--- src/rtl/cache_port_arbiter.sv ---
// cache_port_arbiter: shares the single access port of the write-back cache
// among NREQ requesters. Round-robin grant, one transaction in flight at a
// time, response routed back to the granted requester only. A watchdog
// converts a cache that never completes into an error response.
module cache_port_arbiter #(
    parameter int NREQ    = 2,
    parameter int ADDR_W  = 32,
    parameter int DATA_W  = 32,
    parameter int TIMEOUT = 255
) (
    input  logic                     clk,
    input  logic                     reset,
    // requester side
    input  logic [NREQ-1:0]          req_valid,
    output logic [NREQ-1:0]          req_ready,
    input  logic [NREQ*ADDR_W-1:0]   req_addr,
    input  logic [NREQ-1:0]          req_write,
    input  logic [NREQ*DATA_W-1:0]   req_wdata,
    output logic [NREQ-1:0]          rsp_valid,
    output logic [DATA_W-1:0]        rsp_rdata,
    output logic                     rsp_hit,
    output logic                     rsp_err,
    // cache side
    output logic                     c_valid,
    input  logic                     c_ready,
    output logic [ADDR_W-1:0]        c_addr,
    output logic                     c_write,
    output logic [DATA_W-1:0]        c_wdata,
    input  logic                     c_rsp_valid,
    input  logic [DATA_W-1:0]        c_rdata,
    input  logic                     c_hit
);

    localparam int PTR_W = (NREQ > 1) ? $clog2(NREQ) : 1;
    localparam int TMR_W = $clog2(TIMEOUT + 1);

    typedef enum logic [1:0] {
        IDLE,
        ISSUE,
        WAIT,
        RESP
    } state_t;

    state_t             state;
    logic [PTR_W-1:0]   ptr;        // requester with highest priority next time
    logic [PTR_W-1:0]   gnt;        // requester owning the in-flight transaction
    logic [TMR_W-1:0]   timer;      // WAIT cycles elapsed

    logic               grant_any;
    logic [PTR_W-1:0]   grant_idx;
    logic [NREQ-1:0]    grant;
    logic [NREQ-1:0]    gnt_onehot;

    // Round-robin pick: first valid requester scanning ptr, ptr+1, ... mod NREQ.
    always_comb begin
        int idx;
        // NOTE: every variable gets a default before the loop so no path
        // leaves it unassigned; otherwise synthesis would infer a latch.
        idx       = 0;
        grant_any = 1'b0;
        grant_idx = '0;
        for (int i = 0; i < NREQ; i++) begin
            idx = int'(ptr) + i;
            if (idx >= NREQ) idx = idx - NREQ;
            if (!grant_any && req_valid[idx]) begin
                grant_any = 1'b1;
                grant_idx = PTR_W'(idx);
            end
        end
    end

    assign grant      = grant_any ? (NREQ'(1) << grant_idx) : '0;
    assign gnt_onehot = NREQ'(1) << gnt;

    // Accept is offered only while idle and never while reset is held.
    assign req_ready = (state == IDLE && !reset) ? grant : '0;

    // Transaction sequencer: accept, issue to cache, wait with watchdog, respond.
    always_ff @(posedge clk or posedge reset) begin
        if (reset) begin
            state     <= IDLE;
            ptr       <= '0;
            gnt       <= '0;
            timer     <= '0;
            rsp_valid <= '0;
            rsp_rdata <= '0;
            rsp_hit   <= 1'b0;
            rsp_err   <= 1'b0;
            c_valid   <= 1'b0;
            c_addr    <= '0;
            c_write   <= 1'b0;
            c_wdata   <= '0;
        end else begin
            // NOTE: state is updated with non-blocking assignments so every
            // register samples the pre-edge values, independent of ordering.
            rsp_valid <= '0;
            case (state)
                IDLE: begin
                    if (grant_any) begin
                        c_addr  <= req_addr[grant_idx*ADDR_W +: ADDR_W];
                        c_write <= req_write[grant_idx];
                        c_wdata <= req_wdata[grant_idx*DATA_W +: DATA_W];
                        gnt     <= grant_idx;
                        c_valid <= 1'b1;
                        state   <= ISSUE;
                    end
                end
                ISSUE: begin
                    // No watchdog here: a busy cache may stall acceptance freely.
                    if (c_ready) begin
                        c_valid <= 1'b0;
                        timer   <= '0;
                        state   <= WAIT;
                    end
                end
                WAIT: begin
                    // timer + 1 never exceeds TIMEOUT, so it cannot wrap.
                    timer <= timer + 1'b1;
                    if (c_rsp_valid) begin
                        // A completion in the timeout cycle still counts as good.
                        rsp_rdata <= c_rdata;
                        rsp_hit   <= c_hit;
                        rsp_err   <= 1'b0;
                        rsp_valid <= gnt_onehot;
                        state     <= RESP;
                    end else if (timer == TMR_W'(TIMEOUT - 1)) begin
                        rsp_rdata <= '0;
                        rsp_hit   <= 1'b0;
                        rsp_err   <= 1'b1;
                        rsp_valid <= gnt_onehot;
                        state     <= RESP;
                    end
                end
                RESP: begin
                    ptr   <= (gnt == PTR_W'(NREQ - 1)) ? '0 : gnt + 1'b1;
                    state <= IDLE;
                end
                default: state <= IDLE;
            endcase
        end
    end

endmodule

--- config.mk ---
export PLATFORM = ihp-sg13g2
export DESIGN_NAME = cache_port_arbiter
export DESIGN_NICKNAME = d
export VERILOG_FILES = /design/src/rtl/cache_port_arbiter.sv
export SDC_FILE = /design/constraint.sdc
export NUM_CORES = 1
export LEC_CHECK = 0
export BUFFER_PORTS_ARGS = -buffer_cell sg13g2_buf_4
export CORE_MARGIN = 22
export CORE_UTILIZATION = 35
export DETAILED_ROUTE_END_ITERATION = 10
export GPL_TIMING_DRIVEN = 0
export PLACE_DENSITY = 0.58
export REMOVE_ABC_BUFFERS = 1
export SKIP_LAST_GASP = 1
export SYNTH_ARGS = -nofsm -noshare
export SYNTH_HDL_FRONTEND = slang
export SYNTH_SLANG_ARGS = --single-unit
export TNS_END_PERCENT = 1
--- constraint.sdc ---
create_clock -name clk -period 2.7 [get_ports clk]
set_input_delay 0.135 -clock clk [delete_from_list [all_inputs] [get_ports clk]]
set_output_delay 0.135 -clock clk [all_outputs]
set_load 0.1 [all_outputs]
==> impl_metrics.toml, run 1 <==
[synthesis]
synth_seq_cells = 114
synth_top_cell_area_share = 0.5737
synth-main-ff-cell = "dfrbpq_1"
synth_area_um2 = 9734
ys_warn_count = 1
synth_common_cells = "mux2_1 (130), dfrbpq_1 (114), and2_1 (36)"
ys_types = 24
avgSynthCellArea_um2 = 23.68
yosysTopAreaCell = "dfrbpq_1"
synth.most_common_cell = "mux2_1"
yosys-top-cells-area = "dfrbpq_1 (57%), mux2_1 (24%), a21o_1 (4.4%)"
yosysSeqAreaShare = 0.5737
syn_inst = 411

[floorplan]
die_area_um2 = 44420
io_pins = 273
rows = 43
initial_core_util = 0.3596
coreArea_um2 = 27070
fp.dieW_um = 210.8
die_h_um = 210.8
n_tap_cell = 0

[critical_path]
arrival_ns = 1.76
reg2reg_slack_ns = 1.07
slowest_delay_ns = 0.22
path_cells = "buf_1 -> nor2_1 -> nand2b_1 -> buf_1 -> buf_1 -> nor3_1 -> buf_4"
r2r-end = "c_wdata[26]"
crit_required_ns = 2.57
cp_slowest_cell = "buf_1"
worst_setup_path_start_kind = "flip-flop"
timing.rr.start = "ptr"
worst_setup_path_end_kind = "primary output"
critical_path_class = "reg2out"
crit_fanout = 8
reg2reg_depth = 7
crit_top_cell = "buf_1"

[place]
dp_hpwl_mm = 22.26
port_buffers = 272
gp_congestion = 0.6227

[global_route]
grt_use_total = 0.08390
grt_pass1_vias = 5140
grt_pass1_wl_mm = 40.54
busiest_layer = "Metal2"
grtUsagemetal2 = 0.1917
grt_max_degree = 17
antenna_found_initial = 0
overflow = 0
gr-usage-metal3 = 0.1481
gr-usage-metal4 = 0

[clock_tree]
clk_latency_ns = 0.36
cts_setup_buffers = 0
cts_tree = "done"
clk_pin_slew_worst_paths_ns = 0.02
cts_buffers = 49
cts_root_buf = "buf_8"
cts.path.max_buffers = 3
htree_levels = 5
clock-sinks = 114

[routing]
totalWireLength_mm = 27.61
drt_iter0_markers = 168
wl_per_cell_um = 34.08
drc = 0
avgViaCountPerCell = 5.468
first_pass_iters = 4
ant_nets = 0
num_vias = 4429

[min_path]
holdPathEnd = "c_wdata[2]"
hp-class = "in2reg"
hold_depth = 3
min_from = "req_wdata[2]"

[sta]
slew_headroom = 0.9003
fin_crit_ns = 1.894
finalSetupTns_ns = 0
hold_viol_final = 0
tightestPinTransition_ns = 0.2499
finalSetupViolCount = 0
rsz0062_at_grt = "no"
finalClockSkew_ns = 0.003570
fin_crit_sh = 0.7013
drv_slew = 0
drv_fanout = 1
fmax_ghz = 0.5281

[cells_and_area]
syn2layout_area_growth_pct = 62.42
diodes = 0
nNetsFinal = 967
layout-drive-gt1-share = 0.3988

[flow_run]
maxCapViolations = 0

[status]
status = "finished, violations left"
violations = "fanout limit"

[power_and_ir_drop]
vdd_drop_max_mv = 7.513
powerDensity_nw_per_um2 = 685.9
p_total_mw = 10.84
p_leak_nw = 882.0
worst max-delay path by stage:
| stage | from | end | cells after the start | slack [ns] |
|---|---|---|---|---|
| 3_3_place_gp | req_valid[0] | c_addr[12] | 5 | -1.70 |
| 5_1_grt | state[1] | req_ready[0] | 7 | 0.58 |
| 6_report | state[1] | req_ready[0] | 7 | 0.81 |
| 4_1_cts | state[1] | req_ready[0] | 7 | 0.73 |
| 2_1_floorplan | ptr | req_ready[1] | 2 | -1.28 |
| 3_5_place_dp | req_valid[0] | c_addr[22] | 9 | 0.92 |
per-layer routing:
layer   part of all wire  wire, µm  vias up
Metal3              0.49     13600       30
Metal5                 0         0        -
Metal2              0.50     13910     2063
Metal4            0.0033        90        0
Metal1                 -         -     2336
cells in the final DEF, fill, tap and decap left out, types with 9 or more instances in the layout:
master         instances
a21o_1                34
dlygate4sd3_1         35
dfrbpq_1             114
inv_1                 22
o21ai_1               16
buf_1                 58
buf_16                16
mux2_1               130
buf_4                272
nor2_1                 9
and2_1                36
buf_8                 33
nand2_1                9
what timing repair did:
action / 4_1_cts / 5_1_grt
endpoints found under the hold margin: 34 / 0
hold buffers: 35 / 0
resized for setup: 0 / 0
final cells by class:
cell class / count / area, µm²
Multi-Input combinational cell: 260 / 3661
Fill cell: 1340 / 11260
Clock buffer: 49 / 1504
Inverter: 8 / 43.55
Sequential cell: 114 / 5585
Timing Repair Buffer: 365 / 4941
Clock inverter: 14 / 76.20
cell families after synthesis:
kind of cell    count (synthesis)  synth area share
compound gates                 60           0.06989
mux                           130            0.2423
buf+inv                        37           0.05014
flops                         114            0.5737
simple gates                   70           0.06393
sequential cells by signal, indices dropped and copies added (netlist names), 2 cells and up:
name	count
c_addr	32
c_wdata	32
rsp_rdata	32
rsp_valid	2
state	2
timer	8
metrics by stage:
step | util | setup slack [ns] | std cells | cell area, µm² | hold WS [ns]
finish | 0.5840 | 0.8064 | 810 | 15810 | 0.06455
global route | 0.5840 | 0.5829 | 810 | 15810 | 0.04143
CTS | 0.5840 | 0.7325 | 810 | 15810 | 0.04381
detailed placement | 0.5045 | 0.9203 | 712 | 13660 | 0.2796
global placement | 0.4890 | -1.696 | 654 | 13240 | 0.2761
floorplan | - | -1.280 | 382 | 9290 | 0.2606
report_power, final:
part / switching [mW] / internal [mW]
clock network: 0.675 / 1.77
registers: 0.289 / 3.36
logic: 3.21 / 1.54
worst max-delay path: cells and delay by family, from the launching register on:
kind / cells / cell delay (ns)
simple gates: 3 / 0.46
flops: 1 / 0.17
buf+inv: 4 / 0.77
No activity file was read; power rests on OpenSTA's default activity.
==> run 2: changes to the inputs <==
clock period = 1.9 ns   (was 2.7 ns; I/O delays follow)
==> impl_metrics.toml, run 2 (synthesis results as in run 1) <==
[critical_path]
arrival_ns = 1.59
cp_slowest_cell = "buf_4"
crit_required_ns = 1.80
worst_setup_path_start_kind = "flip-flop"
critical_path_class = "reg2out"
reg2reg_slack_ns = 0.27
slowest_delay_ns = 0.20
path_buf_inv = 4
crit_top_cell = "buf_2"
reg2reg_depth = 7
cpLargestDelayFamily = "buffers and inverters"
crit_start = "state[1]"
r2r-end = "c_wdata[26]"
worst_setup_path_end_kind = "primary output"
timing.rr.start = "ptr"
crit_fanout = 8
path_cells = "buf_1 -> nor2_1 -> nand2b_2 -> buf_2 -> buf_2 -> nor3_1 -> buf_4"

[global_route]
overflow = 0
grt_pass1_vias = 5140
grt_max_degree = 17
grt_pass1_wl_mm = 40.54
antenna_found_initial = 0
grt_use_total = 0.08392

[sta]
fin_crit_sh = 0.8851
fin_hold_ws_ns = 0.02460
finalClockSkew_ns = 0.003160
drv_fanout = 1
fmax_ghz = 0.5946
finalSetupViolCount = 0
tightestPinTransition_ns = 0.2499
rsz0062_at_grt = "no"
drv_slew = 0
fin_crit_ns = 1.682
hold_viol_final = 0
slew_headroom = 0.9003
finalSetupTns_ns = 0

[floorplan]
die_area_um2 = 44420
initial_core_util = 0.3596
die_h_um = 210.8
coreArea_um2 = 27070
fp.dieW_um = 210.8
io_pins = 273
n_tap_cell = 0
rows = 43

[clock_tree]
cts_root_buf = "buf_8"
cts_setup_buffers = 0
clock-sinks = 114
clk_latency_ns = 0.36
cts.path.max_buffers = 3
htree_levels = 5
cts_tree = "done"
clk_pin_slew_worst_paths_ns = 0.02
cts_buffers = 49

[cells_and_area]
final.fill_count = 1341
multi_input_area_um2 = 3667
final_common_cell = "buf_4"
top_regs = "c_addr (32), c_wdata (32), rsp_rdata (32)"
layout_common_cells = "buf_4 (272), mux2_1 (130), dfrbpq_1 (114)"
layout-drive-gt1-share = 0.4037
nNetsFinal = 967
syn2layout_area_growth_pct = 62.54
ff_latch_area_um2 = 5585
diodes = 0
fin_area_um2 = 15820

[routing]
drc = 0
wl_per_cell_um = 34.07
totalWireLength_mm = 27.59
wl_metal3_mm = 13.61
avgViaCountPerCell = 5.474
wl_metal2_mm = 13.83
drt_iter0_markers = 173
num_vias = 4434
wl_metal4_um = 154
first_pass_iters = 4
ant_nets = 0

[power_and_ir_drop]
powerDensity_nw_per_um2 = 974.0
vdd_drop_max_mv = 10.68
p_leak_nw = 881.1

[min_path]
hold_depth = 3
min_from = "req_wdata[2]"
hp-class = "in2reg"
holdPathEnd = "c_wdata[2]"

[status]
status = "finished, violations left"
violations = "fanout limit"

[place]
gp_congestion = 0.6227
place_area_um2 = 13660
dp_hpwl_mm = 22.26
port_buffers = 272

[flow_run]
maxCapViolations = 0
run 2: timing repair:
item,4_1_cts,5_1_grt
gates resized for setup,1,3
endpoints found under the hold margin,34,0
hold buffers,35,0
endpoints found under the setup margin,1,1
run 2: through the flow:
| stage | setup slack [ns] | power (mW) | instances | utilization |
|---|---|---|---|---|
| floorplan | -2.040 | 10.22 | 382 | - |
| global placement | -2.456 | 12.29 | 654 | 0.4890 |
| detailed placement | 0.1603 | 11.97 | 712 | 0.5045 |
| CTS | 0.03384 | 15.53 | 810 | 0.5841 |
| global route | 0.01406 | 15.94 | 810 | 0.5844 |
| finish | 0.2183 | 15.41 | 810 | 0.5844 |
run 2: per-layer routing:
layer	GRT usage	share of wire	up-vias
Metal2	0.1918	0.50	2066
Metal4	0	0.0056	0
Metal5	0	0	-
Metal3	0.1481	0.49	34
Metal1	-	-	2334
run 2: worst max path at each step:
stage                     depth (start not counted)            to
final                                             7  req_ready[0]
after global routing                              7  req_ready[0]
after detailed placement                          9    c_addr[22]
after floorplan                                   2  req_ready[1]
after CTS                                         7  req_ready[0]
after global placement                            5    c_addr[12]
run 2: layout make-up:
cell class	instances	area share
Clock buffer	49	0.09507
Clock inverter	14	0.004817
Inverter	8	0.002752
Multi-Input combinational cell	260	0.2318
Sequential cell	114	0.3530
Timing Repair Buffer	365	0.3126
run 2: worst min-delay path: stages:
cell    delay [ns]
buf_4         0.06
mux2_1        0.08
mux2_1        0.09
run 2: power by group:
group | internal, mW | switching, mW
logic | 2.20 | 4.55
clock network | 2.51 | 0.957
registers | 4.78 | 0.410
total | 9.49 | 5.92
==> run 3: changes to the inputs <==
BUFFER_PORTS_ARGS = default   (was -buffer_cell sg13g2_buf_4)
DONT_BUFFER_PORTS = 1   (was default)
PLACE_DENSITY = 0.47   (was 0.58)
clock period = 2 ns   (was 1.9 ns; I/O delays follow)
==> impl_metrics.toml, run 3 (synthesis results as in run 1) <==
[status]
status = "finished, violations left"
violations = "hold timing, fanout limit"

[sta]
slew_headroom = 0.6373
drv_slew = 0
fin_hold_ws_ns = -0.02142
fin_crit_sh = 0.9352
finalClockSkew_ns = 0.01919
rsz0062_at_grt = "yes"
finalSetupViolCount = 0
drv_fanout = 1
hold_viol_final = 3
fmax_ghz = 0.5347
tightestPinTransition_ns = 0.9093
fin_crit_ns = 1.870

[clock_tree]
clock-sinks = 114
htree_levels = 5
clk_pin_slew_worst_paths_ns = 0.02
cts_tree = "done"
cts_buffers = 49
clk_latency_ns = 0.38
cts.path.max_buffers = 3
cts_root_buf = "buf_8"

[cells_and_area]
syn2layout_area_growth_pct = 42.76
diodes = 0
layout_common_cells = "dlygate4sd3_1 (158), mux2_1 (130), dfrbpq_1 (114)"
multi_input_area_um2 = 3680
fin_area_um2 = 13900
final_common_cell = "dlygate4sd3_1"
final.fill_count = 1385
top_regs = "c_addr (32), c_wdata (32), rsp_rdata (32)"
nNetsFinal = 818
ff_latch_area_um2 = 5585
layout-drive-gt1-share = 0.08623

[floorplan]
die_area_um2 = 44420
die_h_um = 210.8
coreArea_um2 = 27070
n_tap_cell = 0
initial_core_util = 0.3596
fp.dieW_um = 210.8
io_pins = 273
rows = 43

[min_path]
hp-class = "in2reg"
holdPathEnd = "c_wdata[26]"
min_from = "req_wdata[26]"
hold_depth = 2

[critical_path]
worst_setup_path_start_kind = "flip-flop"
reg2reg_slack_ns = 0.13
r2r-end = "c_wdata[11]"
timing.rr.start = "ptr"
slowest_delay_ns = 0.38
crit_fanout = 8
arrival_ns = 2.11
cp_slowest_cell = "dlygate4sd3_1"
critical_path_class = "reg2reg"
path_cells = "o21ai_1 -> buf_2 -> buf_1 -> buf_1 -> buf_1 -> mux2_1 -> dlygate4sd3_1 -> mux2_1"
reg2reg_depth = 8
worst_setup_path_end_kind = "flip-flop"
crit_required_ns = 2.24
crit_top_cell = "buf_1"
path_buf_inv = 5
cpLargestDelayFamily = "buffers and inverters"

[global_route]
overflow = 0
grt_use_total = 0.07416
grt_pass1_vias = 4246
antenna_found_initial = 0
grt_pass1_wl_mm = 35.44
grt_max_degree = 17

[routing]
first_pass_iters = 4
totalWireLength_mm = 26.20
wl_per_cell_um = 39.64
num_vias = 4074
avgViaCountPerCell = 6.163
drc = 0
drt_iter0_markers = 206
ant_nets = 0

[power_and_ir_drop]
vdd_drop_max_mv = 12.23
p_total_mw = 13.62
p_leak_nw = 974.2
powerDensity_nw_per_um2 = 980.4

[place]
dp_hpwl_mm = 18.59
place_area_um2 = 9703
gp_congestion = 0.6297
port_buffers = 0

[flow_run]
maxCapViolations = 0
-- run 3: what timing repair did --
action | 4_1_cts | 5_1_grt
setup endpoints to repair | 2 | 15
gates resized for setup | 1 | 4
hold buffers | 102 | 56
setup buffers | 0 | 1
pin swaps | 0 | 2
hold endpoints to repair | 98 | 35
-- run 3: per-layer routing --
metal / track usage / up-vias / wire (µm) / share of wire
Metal5: 0 / - / 24 / 0.00092
Metal4: 0 / 6 / 366 / 0.014
Metal3: 0.1276 / 79 / 11960 / 0.46
Metal2: 0.1737 / 1947 / 13840 / 0.53
Metal1: - / 2042 / - / -
-- run 3: how the worst max path moves through the flow --
stage	startpoint	endpoint	slack, ns	cells past startpoint
3_3_place_gp	ptr	req_ready[1]	-2.81	2
2_1_floorplan	ptr	req_ready[1]	-1.94	2
3_5_place_dp	ptr	req_ready[1]	-0.17	4
4_1_cts	ptr	req_ready[0]	-0.40	5
5_1_grt	ptr	req_ready[1]	-0.03	5
6_report	ptr	c_wdata[11]	0.13	8
-- run 3: through the flow --
step / setup TNS, ns / utilization / worst slack, ns / std cells / hold slack (ns)
2_1_floorplan: -117.86 / - / -1.945 / 382 / 0.2344
3_3_place_gp: -251.12 / 0.3431 / -2.810 / 382 / 0.2476
3_5_place_dp: -0.1662 / 0.3584 / -0.1662 / 439 / 0.2551
4_1_cts: -0.4049 / 0.4787 / -0.4049 / 604 / -0.06028
5_1_grt: -0.1083 / 0.5133 / -0.03095 / 661 / 0.001387
6_report: 0 / 0.5133 / 0.1296 / 661 / -0.02142
-- run 3: layout make-up --
cell class / instances / area share
clock buffers: 49 / 0.1082
inverters: 8 / 0.003134
multi-input cells: 260 / 0.2648
repair buffers: 216 / 0.2165
clock inverters: 14 / 0.005484
flip-flops and latches: 114 / 0.4019
-- run 3: report_power, final --
part	internal (mW)	total, mW	switching (mW)
sequential	4.54	8.42	3.88
clock	2.39	3.32	0.930
combinational	1.23	1.88	0.652
total	8.16	13.6	5.46
